`src/rtl/iv_sched_ctrl.sv`:
```
// IV issue scheduler: seeds an external LFSR, warms it up, then hands out one
// IV at a time to two round-robin requesters until the seed budget is spent.
module iv_sched_ctrl #(
    parameter int unsigned WARMUP_STEPS = 16,
    parameter int unsigned STEPS_PER_IV = 1,
    parameter int unsigned RESEED_LIMIT = 1024
) (
    input  logic         clk,
    input  logic         rst,
    input  logic         seed_valid,
    input  logic [127:0] seed,
    input  logic         req0,
    input  logic         req1,
    output logic         ack0,
    output logic         ack1,
    output logic [127:0] iv_out,
    output logic         lfsr_enable,
    output logic         lfsr_load,
    output logic [127:0] lfsr_seed,
    input  logic [127:0] lfsr_iv,
    output logic         ready,
    output logic         reseed_req,
    output logic         seed_err,
    output logic [31:0]  iv_count
);

    typedef enum logic [2:0] {
        S_UNSEEDED = 3'd0,
        S_LOAD     = 3'd1,
        S_WARMUP   = 3'd2,
        S_READY    = 3'd3,
        S_STEP     = 3'd4,
        S_GRANT    = 3'd5
    } state_e;

    localparam logic [31:0] WARM_LAST = 32'(WARMUP_STEPS - 1);
    localparam logic [31:0] STEP_LAST = 32'(STEPS_PER_IV - 1);
    localparam logic [31:0] LIMIT     = 32'(RESEED_LIMIT);

    state_e       state_q, state_d;
    logic [31:0]  cnt_q, cnt_d;
    logic [31:0]  iv_count_q, iv_count_d;
    logic         ptr_q, ptr_d;
    logic         winner_q, winner_d;
    logic [127:0] iv_q, iv_d;
    logic [127:0] seed_q, seed_d;
    logic         ack0_q, ack0_d;
    logic         ack1_q, ack1_d;
    logic         load_q, load_d;
    logic         en_q, en_d;
    logic         ready_q, ready_d;
    logic         reseed_q, reseed_d;
    logic         err_q, err_d;

    // Next-state, counters and registered-output values.
    always_comb begin
        state_d    = state_q;
        cnt_d      = cnt_q;
        iv_count_d = iv_count_q;
        ptr_d      = ptr_q;
        winner_d   = winner_q;
        iv_d       = iv_q;
        seed_d     = seed_q;
        err_d      = err_q;

        case (state_q)
            S_UNSEEDED: state_d = S_UNSEEDED;
            S_LOAD: begin
                state_d = S_WARMUP;
                cnt_d   = 32'd0;
            end
            S_WARMUP: begin
                if (cnt_q == WARM_LAST) begin
                    state_d = S_READY;
                end else begin
                    cnt_d = cnt_q + 32'd1;
                end
            end
            S_READY: begin
                if ((iv_count_q < LIMIT) && (req0 || req1)) begin
                    winner_d = (req0 && req1) ? ptr_q : req1;
                    cnt_d    = 32'd0;
                    state_d  = S_STEP;
                end else begin
                    state_d = S_READY;
                end
            end
            S_STEP: begin
                if (cnt_q == STEP_LAST) begin
                    state_d = S_GRANT;
                end else begin
                    cnt_d = cnt_q + 32'd1;
                end
            end
            S_GRANT: begin
                state_d = S_READY;
                iv_d    = lfsr_iv;
                ptr_d   = ~winner_q;
                if (iv_count_q < LIMIT) begin
                    iv_count_d = iv_count_q + 32'd1;
                end else begin
                    iv_count_d = iv_count_q;
                end
            end
            default: state_d = S_UNSEEDED;
        endcase

        // An accepted seed overrides whatever the FSM was doing, including a STEP.
        if (seed_valid && (seed != 128'd0)) begin
            seed_d     = seed;
            iv_count_d = 32'd0;
            err_d      = 1'b0;
            state_d    = S_LOAD;
        end else if (seed_valid) begin
            err_d = 1'b1;
        end else begin
            err_d = err_q;
        end

        ack0_d   = (state_d == S_GRANT) && !winner_d;
        ack1_d   = (state_d == S_GRANT) && winner_d;
        load_d   = (state_d == S_LOAD);
        en_d     = (state_d == S_WARMUP) || (state_d == S_STEP);
        ready_d  = (state_d == S_READY);
        reseed_d = (iv_count_d >= LIMIT);
    end

    // State and output registers with synchronous reset.
    always_ff @(posedge clk) begin
        if (rst) begin
            state_q    <= S_UNSEEDED;
            cnt_q      <= 32'd0;
            iv_count_q <= 32'd0;
            ptr_q      <= 1'b0;
            winner_q   <= 1'b0;
            iv_q       <= 128'd0;
            seed_q     <= 128'd0;
            ack0_q     <= 1'b0;
            ack1_q     <= 1'b0;
            load_q     <= 1'b0;
            en_q       <= 1'b0;
            ready_q    <= 1'b0;
            reseed_q   <= 1'b0;
            err_q      <= 1'b0;
        end else begin
            state_q    <= state_d;
            cnt_q      <= cnt_d;
            iv_count_q <= iv_count_d;
            ptr_q      <= ptr_d;
            winner_q   <= winner_d;
            iv_q       <= iv_d;
            seed_q     <= seed_d;
            ack0_q     <= ack0_d;
            ack1_q     <= ack1_d;
            load_q     <= load_d;
            en_q       <= en_d;
            ready_q    <= ready_d;
            reseed_q   <= reseed_d;
            err_q      <= err_d;
        end
    end

    // The LFSR has finished its last step by GRANT, so the IV is passed straight through.
    assign iv_out      = (state_q == S_GRANT) ? lfsr_iv : iv_q;
    assign ack0        = ack0_q;
    assign ack1        = ack1_q;
    assign lfsr_enable = en_q;
    assign lfsr_load   = load_q;
    assign lfsr_seed   = seed_q;
    assign ready       = ready_q;
    assign reseed_req  = reseed_q;
    assign seed_err    = err_q;
    assign iv_count    = iv_count_q;

endmodule

```
`config.mk`:
```
export PLATFORM = ihp-sg13g2
export DESIGN_NAME = iv_sched_ctrl
export DESIGN_NICKNAME = d
export VERILOG_FILES = /design/src/rtl/iv_sched_ctrl.sv
export SDC_FILE = /design/constraint.sdc
export NUM_CORES = 1
export LEC_CHECK = 0
export BUFFER_PORTS_ARGS = -buffer_cell sg13g2_buf_2
export CAP_MARGIN = 20
export CORE_MARGIN = 20
export CORE_UTILIZATION = 40
export DETAILED_ROUTE_END_ITERATION = 10
export GPL_TIMING_DRIVEN = 0
export PLACE_DENSITY = 0.67
export RECOVER_POWER = 50
export SLEW_MARGIN = 20
export SYNTH_ARGS = -nofsm -noshare
export SYNTH_HDL_FRONTEND = slang
export SYNTH_SLANG_ARGS = --single-unit
```
`constraint.sdc`:
```
create_clock -name clk -period 1.6 [get_ports clk]
set_clock_uncertainty 0.15 [all_clocks]
set_input_delay 0.16 -clock clk [delete_from_list [all_inputs] [get_ports clk]]
set_output_delay 0.16 -clock clk [all_outputs]
set_load 0.01 [all_outputs]
```
==> results of run 1 <==
## cells in the final DEF (no fill, tap or decap), types with 20 or more instances in the layout
cell                  count
sg13g2_a21oi_1           97
sg13g2_a21oi_2           61
sg13g2_and2_1           161
sg13g2_buf_1            429
sg13g2_buf_16           112
sg13g2_buf_2            395
sg13g2_buf_4             20
sg13g2_buf_8             91
sg13g2_dfrbpq_1         324
sg13g2_dlygate4sd3_1    220
sg13g2_inv_1             22
sg13g2_mux2_1           112
sg13g2_nand2_1          202
sg13g2_nand2_2           73
sg13g2_nand3_1           22
sg13g2_nand4_1           31
sg13g2_nor2_1            28
sg13g2_nor4_1            37
sg13g2_o21ai_1           30
sg13g2_tiehi            332
## layout make-up
type	instances	area, um2	share of cell area [%]
clock inverters	1	10.9	0.0230
inverters	22	120	0.253
tie cells	332	2410	5.09
flip-flops and latches	332	16300	34.4
repair buffers	1110	13500	28.6
multi-input cells	977	10700	22.6
plain buffers	100	1870	3.95
clock buffers	57	2390	5.05
## state kept, by name, summed over array words and instances (netlist names), 3 cells and up
name and count:
cnt_q 32, lfsr_seed 128, iv_count 32, iv_q 128, state_q 3
## how the worst min path moves through the flow
stage | startpoint | slack [ns] | to | cells after the start
2_1_floorplan | seed[0] | 0.12 | lfsr_seed[0] | 2
3_3_place_gp | iv_count[23] | 0.13 | iv_count[23] | 1
5_1_grt | lfsr_iv[91] | 0.01 | iv_q[91] | 4
6_report | lfsr_iv[124] | 0.04 | iv_q[124] | 4
4_1_cts | lfsr_iv[59] | 0.0005 | iv_q[59] | 4
3_5_place_dp | iv_count[23] | 0.13 | iv_count[23] | 1
## metrics by stage
step / hold slack [ns] / power (mW)
after floorplan: 0.116 / 12.0
after global placement: 0.128 / 12.5
after detailed placement: 0.128 / 12.5
after CTS: 0.000462 / 20.3
after global routing: 0.0140 / 21.0
final: 0.0434 / 20.5
## cell families after synthesis
| group | count (synthesis) | share of synthesized area, % |
|---|---|---|
| other | 1 | 0.0266 |
| muxes | 129 | 8.57 |
| and+or+nand+nor | 636 | 20.5 |
| DFF | 332 | 59.6 |
| AOI/OAI and AO/OA | 201 | 6.90 |
| xor gates and xnor gates | 11 | 0.585 |
| buffers and inverters | 134 | 3.85 |
## critical path, stage by stage, from the launching register on
cell             delay [ns]
sg13g2_dfrbpq_2        0.19
sg13g2_nor4_2          0.20
sg13g2_nand4_1         0.15
sg13g2_buf_2           0.12
sg13g2_o21ai_1         0.09
sg13g2_buf_2           0.11
sg13g2_buf_2           0.08
sg13g2_nand4_1         0.16
sg13g2_buf_4           0.15
sg13g2_buf_16          0.08
sg13g2_or4_1           0.20
sg13g2_a21oi_2         0.06
## metal layers
| metal | track usage [%] | up-vias | share of wire (%) |
|---|---|---|---|
| Metal1 | - | 7834 | - |
| Metal2 | 29.7 | 8107 | 48 |
| Metal3 | 21.3 | 898 | 45 |
| Metal4 | 1.03 | 36 | 6.9 |
| Metal5 | 0 | - | 0.39 |
## power by group through the flow
stage               logic [mW]  registers (mW)  clock network, mW
floorplan                0.346            11.6                  0
global placement         0.894            11.6                  0
detailed placement       0.949            11.6                  0
CTS                       1.46            11.5               7.33
global route              1.76            11.5               7.68
finish                    1.66            11.5               7.37
## repair_timing
item,CTS,global route
setup buffers,149,109
gates resized for setup,332,236
hold endpoints to repair,220,2
pin swaps,90,52
endpoints found under the setup margin,448,316
hold buffers,218,2
==> metrics.txt, run 1 <==
# TYPE chip_impl_metric gauge
chip_impl_info{name="status",value="complete, but fails checks"} 1
chip_impl_info{name="failed_checks",value="setup timing"} 1
chip_impl_metric{name="p_per_area",unit="nW/um2"} 434
chip_impl_metric{name="num-fill-cells",unit=""} 2815
chip_impl_metric{name="fp-row-count",unit=""} 68
chip_impl_metric{name="drv_fanout",unit=""} 0
chip_impl_metric{name="floorplan.die.width",unit="um"} 301
chip_impl_metric{name="grt_overflow_total",unit=""} 0
chip_impl_metric{name="yosysWarnings",unit=""} 1
chip_impl_metric{name="clk_transition_reported_paths",unit="ns"} 0.03
chip_impl_metric{name="drive_gt1_share",unit="%"} 27.6
chip_impl_metric{name="final_antenna_violating_net_count",unit=""} 0
chip_impl_metric{name="n_tap_cell",unit=""} 0
chip_impl_metric{name="first_pass_grt_wire_length",unit="mm"} 130
chip_impl_info{name="timing.rr.start",value="iv_count[11]"} 1
chip_impl_metric{name="setup_slack_of_the_worst_register_to_register_path",unit="ns"} -0.26
chip_impl_metric{name="worst_slew_pin_slew",unit="ns"} 0.300
chip_impl_metric{name="pin_count_of_the_biggest_net_entering_global_routing",unit=""} 9
chip_impl_info{name="synth_top_cells_by_count",value="sg13g2_dfrbpq_1, sg13g2_nand2_1, sg13g2_and2_1"} 1
chip_impl_metric{name="finalHoldViolations",unit=""} 0
chip_impl_metric{name="number_of_global_route_vias_before_repair",unit=""} 16000
chip_impl_metric{name="sequentialPowerShare",unit="%"} 56.0
chip_impl_metric{name="share_comb_of_total_power",unit="%"} 8.1
chip_impl_info{name="cell_at_the_root_of_the_clock_tree",value="sg13g2_buf_8"} 1
chip_impl_metric{name="netlist_instances",unit=""} 1444
chip_impl_metric{name="globalplace.congestion",unit=""} 0.620
chip_impl_info{name="worstSetupStartpointType",value="flop"} 1
chip_impl_metric{name="synth.yosys.seq_area_share",unit="%"} 59.6
chip_impl_metric{name="tritoncts.num_buffers",unit=""} 51
chip_impl_metric{name="area_growth_syn_to_layout",unit="%"} 73.5
chip_impl_metric{name="count_of_buffers_inserted_at_the_top_level_ports",unit=""} 554
chip_impl_info{name="yosys_most_used_dff",value="sg13g2_dfrbpq_1"} 1
chip_impl_metric{name="synth.ff_latch_count",unit=""} 332
chip_impl_metric{name="routed_wirelength_normalized_by_instance_count",unit="um"} 34.8
chip_impl_info{name="cp-endpoint",value="cnt_q[9]"} 1
chip_impl_metric{name="design.die.area",unit="um2"} 90700
chip_impl_info{name="worstSetupEndpointType",value="flop"} 1
chip_impl_info{name="setup.worst_path.start",value="iv_count[11]"} 1
chip_impl_metric{name="clock_net_sink_count",unit=""} 332
chip_impl_metric{name="fmaxAchievable",unit="MHz"} 539
chip_impl_metric{name="p_sw",unit="mW"} 3.47
chip_impl_info{name="setup.worst_path.class",value="flop to flop"} 1
chip_impl_metric{name="n_antenna_cell",unit=""} 0
chip_impl_metric{name="cts_max_level",unit=""} 3
chip_impl_info{name="hp-class",value="input port to flop"} 1
chip_impl_metric{name="worst_slack",unit="ns"} -0.257
chip_impl_metric{name="start_util",unit="%"} 40.7
chip_impl_metric{name="stdcell_area",unit="um2"} 47300
chip_impl_info{name="rsz0062_at_grt",value="true"} 1
chip_impl_metric{name="cts_buffer_depth",unit=""} 3
chip_impl_info{name="tritoncts",value="done"} 1
chip_impl_metric{name="detailedPlace.worstSlack",unit="ns"} -1.10
chip_impl_metric{name="route.layer.metal2.wl",unit="mm"} 48.8
chip_impl_info{name="yosys.cell_count.top_type",value="sg13g2_dfrbpq_1"} 1
chip_impl_metric{name="drt-initial-drc-count",unit=""} 1305
chip_impl_metric{name="post_dp_hpwl",unit="mm"} 64.9
chip_impl_metric{name="drt_wl_total",unit="mm"} 102
chip_impl_metric{name="timing.final.crit_period",unit="ns"} 1.86
chip_impl_metric{name="place_inst",unit=""} 2416
chip_impl_metric{name="final.setup.tns",unit="ns"} -21.70
chip_impl_metric{name="postLayoutCoreUtil",unit="%"} 70.7
chip_impl_metric{name="drt-pass1-iter-count",unit=""} 5
chip_impl_metric{name="yosysTopAreaCellShare",unit="%"} 59.6
chip_impl_metric{name="worst_skew_pair.late_latency",unit="ns"} 0.33
chip_impl_metric{name="drt-vias-per-instance",unit=""} 5.76
chip_impl_info{name="reg2reg_to",value="cnt_q[9]"} 1
chip_impl_info{name="synthDominantAreaCellType",value="sg13g2_dfrbpq_1"} 1
chip_impl_metric{name="placed_area",unit="um2"} 35400
chip_impl_metric{name="metal4WireLength",unit="mm"} 7.03
chip_impl_metric{name="grt_antenna_before_repair",unit=""} 0
chip_impl_info{name="synth_top_cells_by_area",value="sg13g2_dfrbpq_1, sg13g2_mux2_1, sg13g2_nand2_1"} 1
chip_impl_metric{name="worstPathMaxFanout",unit=""} 7
chip_impl_metric{name="syn_avg_cell_area",unit="um2"} 18.9
chip_impl_metric{name="finalCritPeriodShare",unit="%"} 116
chip_impl_metric{name="coreArea",unit="um2"} 67000
chip_impl_metric{name="drc_errors",unit=""} 0
chip_impl_metric{name="detailroute.via_count",unit=""} 16900
chip_impl_metric{name="vdd_ir_drop_max",unit="mV"} 7.66
chip_impl_metric{name="intPower",unit="mW"} 17.1
chip_impl_metric{name="timing.critical_path.arrival",unit="ns"} 1.92
chip_impl_metric{name="critPathRequiredTime",unit="ns"} 1.66
chip_impl_metric{name="finalSetupViolCount",unit=""} 173
chip_impl_metric{name="maxCapViolCount",unit=""} 0
chip_impl_metric{name="route.metal3.wl",unit="mm"} 45.7
chip_impl_metric{name="power.share.switching",unit="%"} 16.9
chip_impl_metric{name="mappedNetlistArea",unit="um2"} 27300
chip_impl_metric{name="synth_cell_types",unit=""} 34
chip_impl_metric{name="final_cells",unit=""} 2931
chip_impl_metric{name="layout.nets",unit=""} 3187
chip_impl_metric{name="worstRegToRegCells",unit=""} 11
chip_impl_metric{name="total_leakage_power",unit="nW"} 1720
chip_impl_metric{name="fp.dieH",unit="um"} 301
chip_impl_metric{name="p_clk_share",unit="%"} 35.9
chip_impl_metric{name="maxSlewHeadroom",unit="%"} 88.1
chip_impl_metric{name="ios",unit=""} 556
chip_impl_metric{name="slew_violations",unit=""} 0
chip_impl_metric{name="grt_usage",unit="%"} 12.8
No activity file was read; power rests on OpenSTA's default activity.
==> inputs of run 2 (changes only) <==
- ABC_AREA: unset -> 0
- GPL_TIMING_DRIVEN: 0 -> unset
- REMOVE_ABC_BUFFERS: unset -> 1
==> metrics.txt, run 2 (synthesis gave the netlist of run 1 again) <==
# TYPE chip_impl_metric gauge
chip_impl_metric{name="power.share.switching",unit="%"} 16.4
chip_impl_metric{name="use_metal3",unit="%"} 19.8
chip_impl_metric{name="fp-row-count",unit=""} 68
chip_impl_metric{name="detailroute.via_count",unit=""} 16800
chip_impl_metric{name="clk_transition_reported_paths",unit="ns"} 0.03
chip_impl_metric{name="p_clk_share",unit="%"} 35.9
chip_impl_metric{name="area_growth_syn_to_layout",unit="%"} 68.3
chip_impl_info{name="timing.critical_path.mode_cell",value="sg13g2_nand4_1"} 1
chip_impl_metric{name="final_cells",unit=""} 3038
chip_impl_metric{name="critPathRequiredTime",unit="ns"} 1.64
chip_impl_metric{name="n_antenna_cell",unit=""} 0
chip_impl_metric{name="slew_violations",unit=""} 0
chip_impl_metric{name="hold_ws",unit="ns"} 0.0460
chip_impl_metric{name="worstSetupPathDepth",unit=""} 8
chip_impl_info{name="worstSetupEndpointType",value="flop"} 1
chip_impl_metric{name="cts_max_level",unit=""} 3
chip_impl_metric{name="fp.dieH",unit="um"} 301
chip_impl_metric{name="p_sw",unit="mW"} 3.33
chip_impl_metric{name="cts_buffer_depth",unit=""} 3
chip_impl_info{name="rsz0062_at_grt",value="true"} 1
chip_impl_info{name="status",value="complete, but fails checks"} 1
chip_impl_metric{name="pin_count_of_the_biggest_net_entering_global_routing",unit=""} 9
chip_impl_metric{name="first_pass_grt_wire_length",unit="mm"} 126
chip_impl_info{name="mostFrequentLayoutCells",value="sg13g2_buf_1, sg13g2_buf_2, sg13g2_tiehi"} 1
chip_impl_info{name="critical_path.top_delay_family",value="simple AND/OR/NAND/NOR gates"} 1
chip_impl_metric{name="final_antenna_violating_net_count",unit=""} 0
chip_impl_metric{name="worst_skew_pair.late_latency",unit="ns"} 0.34
chip_impl_metric{name="count_of_buffers_inserted_at_the_top_level_ports",unit=""} 555
chip_impl_metric{name="design.die.area",unit="um2"} 90700
chip_impl_info{name="cell_at_the_root_of_the_clock_tree",value="sg13g2_buf_8"} 1
chip_impl_metric{name="grt_antenna_before_repair",unit=""} 0
chip_impl_info{name="setup.worst_path.class",value="flop to flop"} 1
chip_impl_metric{name="grt.metal2_usage",unit="%"} 28.8
chip_impl_metric{name="share_comb_of_total_power",unit="%"} 7.4
chip_impl_metric{name="drive_gt1_share",unit="%"} 21.4
chip_impl_metric{name="number_of_global_route_vias_before_repair",unit=""} 16500
chip_impl_info{name="setup.worst_path.start",value="iv_count[11]"} 1
chip_impl_metric{name="drt_wl_total",unit="mm"} 94.9
chip_impl_metric{name="layout.nets",unit=""} 3294
chip_impl_metric{name="path_buf_inv",unit=""} 2
chip_impl_info{name="reg2reg_to",value="cnt_q[13]"} 1
chip_impl_metric{name="clock_net_sink_count",unit=""} 332
chip_impl_metric{name="intPower",unit="mW"} 17.0
chip_impl_metric{name="globalplace.congestion",unit=""} 0.639
chip_impl_metric{name="routed_wirelength_normalized_by_instance_count",unit="um"} 31.2
chip_impl_info{name="cpMaxStageDelayCell",value="sg13g2_nand4_1"} 1
chip_impl_metric{name="grt_usage",unit="%"} 12.1
chip_impl_metric{name="drt-pass1-iter-count",unit=""} 5
chip_impl_metric{name="worst_slew_pin_slew",unit="ns"} 0.254
chip_impl_metric{name="floorplan.die.width",unit="um"} 301
chip_impl_metric{name="worstRegToRegCells",unit=""} 8
chip_impl_info{name="cp-endpoint",value="cnt_q[13]"} 1
chip_impl_metric{name="finalSetupViolCount",unit=""} 112
chip_impl_info{name="layout_commonest_cell",value="sg13g2_buf_1"} 1
chip_impl_metric{name="place_inst",unit=""} 2574
chip_impl_metric{name="fmaxAchievable",unit="MHz"} 584
chip_impl_info{name="worstSetupStartpointType",value="flop"} 1
chip_impl_metric{name="p_per_area",unit="nW/um2"} 442
chip_impl_metric{name="worstPathMaxFanout",unit=""} 6
chip_impl_metric{name="tritoncts.num_buffers",unit=""} 51
chip_impl_metric{name="grt_overflow_total",unit=""} 0
chip_impl_info{name="timing.rr.start",value="iv_count[11]"} 1
chip_impl_metric{name="finalCritPeriodShare",unit="%"} 107
chip_impl_metric{name="start_util",unit="%"} 40.7
chip_impl_metric{name="finalHoldViolations",unit=""} 0
chip_impl_metric{name="drc_errors",unit=""} 0
chip_impl_metric{name="post_dp_hpwl",unit="mm"} 62.8
chip_impl_info{name="failed_checks",value="setup timing"} 1
chip_impl_metric{name="ios",unit=""} 556
chip_impl_metric{name="n_tap_cell",unit=""} 0
chip_impl_info{name="hp-class",value="input port to flop"} 1
chip_impl_metric{name="timing.critical_path.arrival",unit="ns"} 1.75
chip_impl_metric{name="total_leakage_power",unit="nW"} 1760
chip_impl_metric{name="coreArea",unit="um2"} 67000
chip_impl_metric{name="sequentialPowerShare",unit="%"} 56.7
chip_impl_metric{name="drt-initial-drc-count",unit=""} 1211
chip_impl_metric{name="worst_slack",unit="ns"} -0.113
chip_impl_metric{name="vdd_ir_drop_max",unit="mV"} 20.9
chip_impl_metric{name="timing.final.crit_period",unit="ns"} 1.71
chip_impl_info{name="cp_cell_sequence",value="nor4_2 -> nand4_1 -> o21ai_1 -> buf_2 -> buf_1 -> and3_1 -> nand4_1 -> a221oi_1"} 1
chip_impl_metric{name="setup_slack_of_the_worst_register_to_register_path",unit="ns"} -0.11
chip_impl_metric{name="maxCapViolCount",unit=""} 0
chip_impl_metric{name="drv_fanout",unit=""} 0
chip_impl_metric{name="gr-usage-metal4",unit="%"} 0.928
chip_impl_metric{name="drt-vias-per-instance",unit=""} 5.53
chip_impl_metric{name="critPathMaxStageDelay",unit="ns"} 0.22
chip_impl_info{name="tritoncts",value="done"} 1
chip_impl_info{name="grt_busiest_layer",value="Metal2"} 1
chip_impl_metric{name="maxSlewHeadroom",unit="%"} 89.9
==> run 2: cell count changes in the layout (fill, tap and decap cells not counted), sizes merged <==
cell,before,now
buf,1047,1140
dlygate4sd3,220,234
==> run 2: how the worst min path moves through the flow <==
stage,startpoint,endpoint,slack [ns],cells after the start
6_report,lfsr_iv[126],iv_q[126],0.05,4
5_1_grt,lfsr_iv[126],iv_q[126],0.008,4
4_1_cts,lfsr_iv[49],iv_q[49],0.0003,4
3_5_place_dp,iv_count[28],iv_count[28],0.13,1
3_3_place_gp,iv_count[23],iv_count[23],0.13,1
2_1_floorplan,rst,cnt_q[20],0.06,1
==> run 2: cell type report <==
type                    instances  area, um2
inverters                      22        120
repair buffers               1317      14500
multi-input cells             977      10200
clock buffers                  57       2390
clock inverters                 1       10.9
flip-flops and latches        332      16300
fillers                      2873      21000
tie cells                     332       2410
==> run 2: worst min-delay path, delay by kind of cell <==
family	cells	cell delay, ns
multiplexers	1	0.12
AND/OR/NAND/NOR	1	0.07
buffers and inverters	2	0.13
==> run 2: power groups by stage <==
stage | sequential, mW | combinational, mW | clock (mW)
2_1_floorplan | 11.6 | 0.319 | 0
3_3_place_gp | 11.6 | 1.04 | 0
3_5_place_dp | 11.6 | 1.05 | 0
4_1_cts | 11.5 | 1.41 | 7.31
5_1_grt | 11.5 | 1.61 | 7.66
6_report | 11.5 | 1.51 | 7.30
==> run 2: per-layer routing <==
layer	wire (um)	vias to the layer above
Metal1	-	8021
Metal2	47200	8005
Metal3	41400	771
Metal4	6060	16
Metal5	220	-
==> run 2: metrics by stage <==
stage / instance area (um2) / setup WS, ns / setup TNS, ns / util (%) / total power [mW]
6_report: 45900 / -0.113 / -3.49 / 68.6 / 20.3
5_1_grt: 45900 / -0.210 / -19.12 / 68.6 / 20.8
4_1_cts: 44500 / -0.0632 / -1.85 / 66.5 / 20.2
3_5_place_dp: 36900 / -0.304 / -45.54 / 55.1 / 12.7
3_3_place_gp: 36900 / -0.317 / -45.32 / 55.1 / 12.6
2_1_floorplan: 28800 / -4.33 / -1295.92 / - / 11.9
==> run 2: timing repair <==
item / in CTS / in global routing
hold buffers: 233 / 1
setup buffers: 77 / 97
resized for setup: 98 / 101
setup endpoints to repair: 158 / 320
pin swaps: 35 / 21
endpoints found under the hold margin: 233 / 1
==> inputs of run 3 (changes only) <==
--- a/config.mk
+++ b/config.mk
@@ -10,7 +10,7 @@
 export CAP_MARGIN = 20
 export CORE_MARGIN = 20
-export CORE_UTILIZATION = 40
+export CORE_UTILIZATION = 46
 export DETAILED_ROUTE_END_ITERATION = 10
-export PLACE_DENSITY = 0.67
+export PLACE_DENSITY = 0.76
 export RECOVER_POWER = 50
 export REMOVE_ABC_BUFFERS = 1
--- a/constraint.sdc
+++ b/constraint.sdc
@@ -3,3 +3,3 @@
 set_input_delay 0.16 -clock clk [delete_from_list [all_inputs] [get_ports clk]]
 set_output_delay 0.16 -clock clk [all_outputs]
-set_load 0.01 [all_outputs]
+set_load 0.05 [all_outputs]
==> metrics.txt, run 3 (synthesis gave the netlist of run 1 again) <==
# TYPE chip_impl_metric gauge
chip_impl_info{name="status",value="complete, but fails checks"} 1
chip_impl_info{name="failed_checks",value="setup timing"} 1
chip_impl_metric{name="final_antenna_violating_net_count",unit=""} 0
chip_impl_metric{name="detailedPlace.worstSlack",unit="ns"} -0.791
chip_impl_metric{name="drt-pass1-iter-count",unit=""} 7
chip_impl_metric{name="post_dp_hpwl",unit="mm"} 63.8
chip_impl_metric{name="routed_wirelength_normalized_by_instance_count",unit="um"} 37.9
chip_impl_metric{name="drt-vias-per-instance",unit=""} 6.26
chip_impl_info{name="mostFrequentLayoutCells",value="sg13g2_buf_1, sg13g2_tiehi, sg13g2_dfrbpq_1"} 1
chip_impl_metric{name="finalHoldViolations",unit=""} 0
chip_impl_metric{name="clock_net_sink_count",unit=""} 332
chip_impl_info{name="setup.worst_path.class",value="input port to flop"} 1
chip_impl_metric{name="place_inst",unit=""} 2639
chip_impl_info{name="cpMaxStageDelayCell",value="sg13g2_nor4_1"} 1
chip_impl_metric{name="drv_fanout",unit=""} 0
chip_impl_metric{name="worstPathMaxFanout",unit=""} 8
chip_impl_metric{name="n_tap_cell",unit=""} 0
chip_impl_metric{name="timing.critical_path.arrival",unit="ns"} 1.83
chip_impl_metric{name="coreArea",unit="um2"} 58000
chip_impl_metric{name="cts_buffer_depth",unit=""} 3
chip_impl_info{name="tritoncts",value="done"} 1
chip_impl_metric{name="grt_usage",unit="%"} 16.2
chip_impl_metric{name="sequentialPowerShare",unit="%"} 55.6
chip_impl_metric{name="finalSetupViolCount",unit=""} 307
chip_impl_metric{name="fp.dieH",unit="um"} 284
chip_impl_metric{name="design.die.area",unit="um2"} 80400
chip_impl_metric{name="worst_slack",unit="ns"} -0.206
chip_impl_metric{name="drc_errors",unit=""} 0
chip_impl_metric{name="floorplan.die.width",unit="um"} 284
chip_impl_metric{name="maxSlewHeadroom",unit="%"} 86.9
chip_impl_info{name="rsz0062_at_grt",value="true"} 1
chip_impl_info{name="cell_at_the_root_of_the_clock_tree",value="sg13g2_buf_8"} 1
chip_impl_metric{name="fp-row-count",unit=""} 63
chip_impl_metric{name="drive_gt1_share",unit="%"} 22.2
chip_impl_metric{name="cts_max_level",unit=""} 3
chip_impl_metric{name="detailroute.via_count",unit=""} 19100
chip_impl_info{name="worstSetupStartpointType",value="input port"} 1
chip_impl_metric{name="slew_violations",unit=""} 0
chip_impl_metric{name="layout.nets",unit=""} 3300
chip_impl_info{name="layout_commonest_cell",value="sg13g2_buf_1"} 1
chip_impl_metric{name="final_cells",unit=""} 3044
chip_impl_metric{name="finalCritPeriodShare",unit="%"} 113
chip_impl_metric{name="count_of_buffers_inserted_at_the_top_level_ports",unit=""} 555
chip_impl_metric{name="number_of_global_route_vias_before_repair",unit=""} 17300
chip_impl_metric{name="p_per_area",unit="nW/um2"} 442
chip_impl_metric{name="postLayoutCoreUtil",unit="%"} 80.9
chip_impl_metric{name="n_antenna_cell",unit=""} 0
chip_impl_info{name="hp-class",value="input port to flop"} 1
chip_impl_metric{name="critPathRequiredTime",unit="ns"} 1.62
chip_impl_info{name="worstSetupEndpointType",value="flop"} 1
chip_impl_metric{name="intPower",unit="mW"} 16.9
chip_impl_metric{name="grt_overflow_total",unit=""} 0
chip_impl_info{name="timing.critical_path.mode_cell",value="sg13g2_buf_2"} 1
chip_impl_metric{name="power.share.switching",unit="%"} 18.5
chip_impl_metric{name="maxCapViolCount",unit=""} 0
chip_impl_metric{name="pin_count_of_the_biggest_net_entering_global_routing",unit=""} 9
chip_impl_metric{name="tritoncts.num_buffers",unit=""} 51
chip_impl_metric{name="clk_transition_reported_paths",unit="ns"} 0.03
chip_impl_metric{name="grt_antenna_before_repair",unit=""} 0
chip_impl_metric{name="critPathMaxStageDelay",unit="ns"} 0.31
chip_impl_metric{name="fmaxAchievable",unit="MHz"} 554
chip_impl_metric{name="p_sw",unit="mW"} 3.84
chip_impl_metric{name="p_clk_share",unit="%"} 36.0
chip_impl_metric{name="globalplace.congestion",unit=""} 0.652
chip_impl_metric{name="worst_slew_pin_slew",unit="ns"} 0.328
chip_impl_metric{name="drt_wl_total",unit="mm"} 115
chip_impl_metric{name="ios",unit=""} 556
chip_impl_metric{name="timing.final.crit_period",unit="ns"} 1.81
chip_impl_metric{name="start_util",unit="%"} 47.1
chip_impl_info{name="cp_cell_sequence",value="buf_2 -> nor4_1 -> nand4_1 -> buf_2 -> nor4_2 -> buf_2 -> a21o_1 -> buf_8 -> buf_8 -> buf_2 -> nand2_1 -> a21oi_1"} 1
chip_impl_metric{name="worst_skew_pair.late_latency",unit="ns"} 0.33
chip_impl_metric{name="vdd_ir_drop_max",unit="mV"} 15.9
chip_impl_metric{name="hold_ws",unit="ns"} 0.0591
chip_impl_metric{name="share_comb_of_total_power",unit="%"} 8.4
chip_impl_metric{name="drt-initial-drc-count",unit=""} 2317
chip_impl_metric{name="total_leakage_power",unit="nW"} 1220
chip_impl_metric{name="finalPower",unit="mW"} 20.7
chip_impl_metric{name="first_pass_grt_wire_length",unit="mm"} 146
chip_impl_metric{name="area_growth_syn_to_layout",unit="%"} 71.8
[run 3: cell types whose count changed in the layout (fill, tap and decap cells not counted), moves of 10 or more]
cell | before | now
sg13g2_buf_2 | 436 | 297
sg13g2_buf_4 | 10 | 20
sg13g2_buf_1 | 553 | 666
sg13g2_mux2_2 | 11 | 45
sg13g2_buf_8 | 64 | 172
sg13g2_mux2_1 | 118 | 84
sg13g2_dlygate4sd3_1 | 234 | 149
[run 3: cell type report]
| type | instances | area [um2] |
|---|---|---|
| Clock inverter | 1 | 10.9 |
| Timing Repair Buffer | 1323 | 15400 |
| Fill cell | 1872 | 11000 |
| Sequential cell | 332 | 16300 |
| Multi-Input combinational cell | 977 | 10300 |
| Inverter | 22 | 120 |
| Clock buffer | 57 | 2390 |
| Tie cell | 332 | 2410 |
[run 3: what timing repair did]
action                                 4_1_cts  5_1_grt
gates cloned                                 0        0
setup endpoints to repair                  306      314
hold buffers                               148        1
pin swaps                                   28       45
endpoints found under the hold margin      148        1
resized for setup                          319      162
setup buffers                              101       98
[run 3: layer usage]
metal	part of all wire, %	routed length (um)	global-route usage, %	up-vias
Metal3	38	44300	23.3	1610
Metal1	-	-	-	8053
Metal2	48	55500	41.3	9363
Metal5	0.43	498	0.0341	-
Metal4	13	15000	2.19	43
[run 3: worst paths after layout]
path	startpoint	endpoint	slack [ns]	depth (start not counted)
worst max-delay path	seed[90]	lfsr_seed[111]	-0.21	12
worst min-delay path	rst	lfsr_seed[35]	0.06	3
worst max register to register	cnt_q[25]	ack1	-0.17	8
worst min register to register	iv_count[23]	iv_count[23]	0.14	1
[run 3: power groups by stage]
| stage | Combinational [mW] | Clock [mW] | Sequential (mW) |
|---|---|---|---|
| final | 1.74 | 7.48 | 11.5 |
| after global routing | 1.82 | 7.71 | 11.5 |
| after CTS | 1.56 | 7.30 | 11.5 |
| after detailed placement | 1.31 | 0 | 11.6 |
| after global placement | 1.29 | 0 | 11.6 |
| after floorplan | 0.326 | 0 | 11.9 |
[run 3: worst max-delay path: cells and delay by family]
family	cells	cell delay (ns)
buffers and inverters	6	0.65
AOI/OAI and AO/OA	2	0.28
and+or+nand+nor	4	0.74
[run 3: stage by stage]
| stage | cell area (um2) | setup TNS, ns |
|---|---|---|
| detailed placement | 37600 | -71.44 |
| floorplan | 28800 | -1342.62 |
| global route | 46900 | -44.30 |
| finish | 46900 | -20.50 |
| CTS | 45600 | -3.01 |
| global placement | 37600 | -70.85 |
